==> config.mk <==
export PLATFORM = asap7
export DESIGN_NAME = reg_bank_wb
export DESIGN_NICKNAME = d
export VERILOG_FILES = /design/src/rtl/regbank_pkg.sv /design/src/rtl/operand_latch.sv /design/src/rtl/reg_bank_wb.sv
export SDC_FILE = /design/constraint.sdc
export NUM_CORES = 2
export LEC_CHECK = 0
export ABC_AREA = 1
export BUFFER_PORTS_ARGS = -buffer_cell BUFx4_ASAP7_75t_R
export CAP_MARGIN = 20
export CELL_PAD_IN_SITES_DETAIL_PLACEMENT = 1
export CELL_PAD_IN_SITES_GLOBAL_PLACEMENT = 1
export CORE_UTILIZATION = 54
export CORNER = BC
export DETAILED_ROUTE_END_ITERATION = 16
export PLACE_DENSITY = 0.86
export SLEW_MARGIN = 15
export SYNTH_ARGS = -nofsm -noshare
export SYNTH_HDL_FRONTEND = slang
export SYNTH_SLANG_ARGS = --single-unit
==> constraint.sdc <==
# times in ps, capacitances in fF
create_clock -name clk -period 521 [get_ports clk]
set_input_delay 26.05 -clock clk [delete_from_list [all_inputs] [get_ports clk]]
set_output_delay 26.05 -clock clk [all_outputs]
set_load 5 [all_outputs]
==> src/rtl/regbank_pkg.sv <==
// Shared constants for the register-destination path: fixed register
// indices, the register-index type and the destination-mux selections.
package regbank_pkg;

    localparam int unsigned NUM_REGS = 32;

    typedef logic [4:0] RegIdx;

    localparam RegIdx REG_ZERO = 5'd0;
    localparam RegIdx REG_SP   = 5'd29;
    localparam RegIdx REG_RA   = 5'd31;

    // Destination-mux selections; the fixed choices resolve to REG_SP / REG_RA.
    localparam logic [1:0] DST_RT = 2'd0;
    localparam logic [1:0] DST_RD = 2'd1;
    localparam logic [1:0] DST_SP = 2'd2;
    localparam logic [1:0] DST_RA = 2'd3;

    // Index selected by the destination mux for a given selection code.
    function automatic RegIdx dst_index(logic [1:0] sel, RegIdx rt, RegIdx rd);
        RegIdx idx;
        unique case (sel)
            DST_RT:  idx = rt;
            DST_RD:  idx = rd;
            DST_SP:  idx = REG_SP;
            default: idx = REG_RA;
        endcase
        return idx;
    endfunction

endpackage

==> src/rtl/operand_latch.sv <==
// DATA_W-wide enable register with synchronous active-low clear, used for
// the A and B operand registers.
module operand_latch #(
    parameter int unsigned DATA_W = 32
) (
    input  logic              clk,
    input  logic              reset_n,
    input  logic              en,
    input  logic [DATA_W-1:0] d,
    output logic [DATA_W-1:0] q
);

    // Clear on reset, capture when enabled, otherwise hold.
    always_ff @(posedge clk) begin
        if (!reset_n) begin
            q <= '0;
        end else if (en) begin
            q <= d;
        end
    end

endmodule

==> src/rtl/reg_bank_wb.sv <==
// Write-back register bank: 32x32 storage, two combinational read ports with
// optional same-cycle forwarding, and the A/B operand registers.
module reg_bank_wb
    import regbank_pkg::*;
#(
    parameter int unsigned       DATA_W   = 32,
    parameter logic [DATA_W-1:0] SP_RESET = 'd227,
    parameter bit                BYPASS   = 1'b1
) (
    input  logic              clk,
    input  logic              reset_n,
    input  logic              reg_write,
    input  RegIdx             write_reg,
    input  logic [DATA_W-1:0] write_data,
    input  RegIdx             read_reg_1,
    input  RegIdx             read_reg_2,
    input  logic              ab_load,
    output logic [DATA_W-1:0] read_data_1,
    output logic [DATA_W-1:0] read_data_2,
    output logic [DATA_W-1:0] a_out,
    output logic [DATA_W-1:0] b_out,
    output logic              wr_ack
);

    logic [DATA_W-1:0] bank [NUM_REGS];

    // A write to reg 0 is dropped; only real destinations forward.
    logic write_live;
    assign write_live = reg_write && (write_reg != REG_ZERO);

    // Bank update: reset loads SP into reg 29, everything else to zero.
    always_ff @(posedge clk) begin
        if (!reset_n) begin
            for (int unsigned i = 0; i < NUM_REGS; i++) begin
                bank[i] <= (RegIdx'(i) == REG_SP) ? SP_RESET : '0;
            end
        end else if (write_live) begin
            bank[write_reg] <= write_data;
        end
    end

    // Acknowledge every sampled write strobe, including dropped reg-0 writes.
    always_ff @(posedge clk) begin
        if (!reset_n) begin
            wr_ack <= 1'b0;
        end else begin
            wr_ack <= reg_write;
        end
    end

    // Read port 1: reg 0 reads zero, optional forwarding of the pending write.
    always_comb begin
        read_data_1 = (read_reg_1 == REG_ZERO) ? '0 : bank[read_reg_1];
        if (BYPASS && write_live && (write_reg == read_reg_1)) begin
            read_data_1 = write_data;
        end
    end

    // Read port 2: same rules as port 1.
    always_comb begin
        read_data_2 = (read_reg_2 == REG_ZERO) ? '0 : bank[read_reg_2];
        if (BYPASS && write_live && (write_reg == read_reg_2)) begin
            read_data_2 = write_data;
        end
    end

    // A/B take the post-forwarding read values.
    operand_latch #(
        .DATA_W (DATA_W)
    ) u_a_latch (
        .clk     (clk),
        .reset_n (reset_n),
        .en      (ab_load),
        .d       (read_data_1),
        .q       (a_out)
    );

    operand_latch #(
        .DATA_W (DATA_W)
    ) u_b_latch (
        .clk     (clk),
        .reset_n (reset_n),
        .en      (ab_load),
        .d       (read_data_2),
        .q       (b_out)
    );

endmodule

==> reports/metrics.yaml <==
cts:
  cts_inserted_buffers: 56
  clock_sinks: 1057
  clkTransAtPathRegs_ps: 17
  cts-root-buf: "BUFx8"
  cts_max_level: 2
  post-cts-setup-buffers: 0
  insertion_delay_ps: 91
  clockBufferDepth: 3
  cts_resized: 0
  cts_tree: "built"
setup_path:
  crit_chain: "BUFx10 -> INVx5 -> NOR2x2 -> BUFx6f -> BUFx3 -> NAND2x1 -> AND3x1 -> AOI21x1 -> AOI21x1 -> NAND2x1 -> AOI21x1 -> INVx1 -> BUFx4"
  crit_type: "input pin to primary output"
  arrival_ps: 451
  cp.buffers_inverters: 6
  regToRegSetupSlack_ps: 320
  worstRegToRegCells: 9
  critPathMaxStageDelay_ps: 68
  crit_family: "buffers and inverters"
  endpoint_kind: "primary output"
  worst_path_most_repeated_cell: "AOI21x1"
  worstPathRequired_ps: 495
  crit_fanout: 55
  critPathSlowestCell: "INVx5"
  worstReg2RegEnd: "u_b_latch.q[14]$_SDFFE_PN0P_"
  rr_startpoint: "bank[15][14]$_SDFFCE_PN0P_"
  critPathLaunchType: "input pin"
logic_synthesis:
  synth_nets: 7681
  yosysSeqAreaShare_pct: 33.5
  syn_area_per_cell_um2: 0.120
  ys_types: 34
  synth_seq_cells: 1057
  synth.cell_area_um2: 919
  synthCells: 7630
  yosysWarnings: 1
placement:
  post-place-cells: 7567
  place_area_um2: 907
  io_buffers: 179
  detailed_place_hpwl_mm: 18.5
  place_congestion: 0.605
drt:
  via_count: 77700
  wl_per_cell_um: 4.27
  wl_m2_mm: 9.44
  highest-signal-layer: "M7"
  drcViolationCount: 0
  drtAntennaViolNets: 0
  via_per_inst: 9.95
  drt_iter0_drc: 1750
  wl_mm: 33.3
  drt_first_pass_iters: 6
  wl_m3_mm: 15.8
  wl_m4_mm: 6.53
timing:
  max_freq_mhz: 2100
  tightest_slew_ps: 304
  fin_worst_skew_ps: 9.85
  relSlewSlack_pct: 4.89
  drv_slew: 0
  final-setup-viol-count: 0
  fin_crit_sh_pct: 91.6
  fin_tns_setup_ps: 0
  finalHoldViolations: 0
  fin_crit_ps: 477
  rsz0062_at_grt: "no"
floorplanning:
  boundaryPins: 180
  initial_utilization_pct: 54.3
  placeableCoreArea_um2: 1690
  fp.dieArea_um2: 1870
  die_w_um: 43.3
  die_y_um: 43.3
  rows: 152
global_routing:
  grt_max_degree: 123
  grt_pass1_wl_mm: 45.9
  first_global_vias: 68000
  grt_usage_pct: 20.7
  overflow: 0
finish:
  n_antenna_cell: 0
  nets: 7433
  layout_common_cells: "DFFHQNx1, AO21x1, INVx1"
  fin_cells: 7807
  final_area_um2: 942
  area_delta_synth_final_pct: 2.57
  final_common_cell: "DFFHQNx1"
  drive_gt1_share_pct: 12.8
  fillerInstances: 11800
power_and_ir_drop:
  leakage_nw: 576
  p_per_area_nw_per_um2: 7320
  peakVddDrop_v: 0.00362
worst_hold_path:
  worstHoldStart: "write_data[22]"
  hp-class: "input pin to flop"
  hold_path_depth: 7
  hold_end: "u_a_latch.q[22]$_SDFFE_PN0P_"
flow_run:
  maxCapViolations: 0
run_status:
  status: "complete, no violations"
==> state kept, by name, indices dropped and copies added, names as in the netlist <==
register / flops
bank: 992
u_a_latch.q: 32
u_b_latch.q: 32
wr_ack: 1
==> power by group <==
part | internal, mW | total [mW] | leakage, nW | switching [mW]
clock network | 1.31 | 2.47 | 24.2 | 1.16
logic | 0.409 | 1.30 | 378 | 0.893
registers | 3.10 | 3.13 | 174 | 0.0253
total | 4.82 | 6.90 | 576 | 2.08
==> cell families after synthesis <==
family,Yosys count,share of synthesized area (%)
AO/OA/AOI/OAI,3207,38.2
XOR/XNOR,10,0.175
buffers and inverters,1698,11.0
flip-flops,1057,33.5
AND/OR/NAND/NOR,1658,17.1
==> synthesized netlist by cell type <==
master | count | area share [%]
DFFHQNx1 | 1057 | 34
AO21x1 | 958 | 9.1
INVx1 | 913 | 4.3
AOI21x1 | 865 | 11
NOR2x1 | 754 | 7.2
BUFx2 | 597 | 4.7
OAI21x1 | 541 | 6.9
NAND2x1 | 514 | 4.9
AO32x1 | 475 | 6.0
OA21x2 | 172 | 1.9
AND2x2 | 164 | 1.6
AOI22x1 | 156 | 2.5
BUFx3 | 144 | 1.4
NAND3x1 | 104 | 1.8
NOR3x1 | 54 | 0.94
AND3x1 | 49 | 0.47
AOI221x1 | 21 | 0.47
AOI211x1 | 18 | 0.34
BUFx4f | 16 | 0.20
BUFx4 | 11 | 0.12
XOR2x2 | 8 | 0.14
BUFx6f | 5 | 0.079
INVx2 | 5 | 0.032
NOR2x2 | 5 | 0.079
OR2x2 | 5 | 0.048
BUFx5 | 3 | 0.038
INVx3 | 3 | 0.024
NAND2x2 | 3 | 0.048
OR3x1 | 3 | 0.029
AND2x4 | 2 | 0.032
XNOR2x2 | 2 | 0.035
AND4x1 | 1 | 0.011
AO31x2 | 1 | 0.025
INVx4 | 1 | 0.0095
==> worst register-to-register path, stage by stage, from the launching register on <==
cell and delay [ps]:
DFFHQNx1 45, INVx1 13, NAND2x1 9, AOI21x1 12, OAI21x1 12, AOI21x1 13, OAI21x1 16, NAND2x1 32
AOI21x1 17, AOI21x1 13
==> final cells by class <==
type                       count  area, um2  area share [%]
inverter                     922       40.8            4.33
clock inverter                 7      0.846          0.0897
multi-input combinational   4875        510            54.1
sequential                  1057        308            32.7
timing repair buffer         470       47.1            5.00
tap                          381       11.1            1.18
clock buffer                  95       24.2            2.57
==> per-stage QoR <==
step	hold WS, ps	total power, mW	setup WS [ps]	util [%]
3_3_place_gp	35.4	4.44	116	53.5
5_1_grt	4.43	6.96	54.6	55.7
6_report	8.21	6.90	43.8	55.7
3_5_place_dp	35.9	4.46	104	53.6
4_1_cts	0.212	6.82	101	55.7
2_1_floorplan	28.2	4.18	304	-
==> what timing repair did <==
action | CTS | global route
hold endpoints to repair | 1052 | 0
hold buffers | 135 | 0
setup endpoints to repair | 0 | 0
==> how the worst max path moves through the flow <==
stage,slack (ps),to,depth (start not counted),from
global route,55,read_data_2[24],13,read_reg_2[0]
finish,44,read_data_2[24],13,read_reg_2[0]
global placement,116,read_data_2[24],13,read_reg_2[0]
CTS,101,read_data_2[27],12,read_reg_2[0]
floorplan,304,read_data_2[14],10,write_reg[2]
detailed placement,104,read_data_2[27],12,read_reg_2[0]
==> metal layers <==
layer	vias to the layer above	global-route usage [%]
M2	42700	44.7
M3	8529	42.3
M6	19	0.539
M1	25300	-
M4	1048	8.65
M5	135	5.10
M7	-	0.104
(Power assumes the default switching activity.)
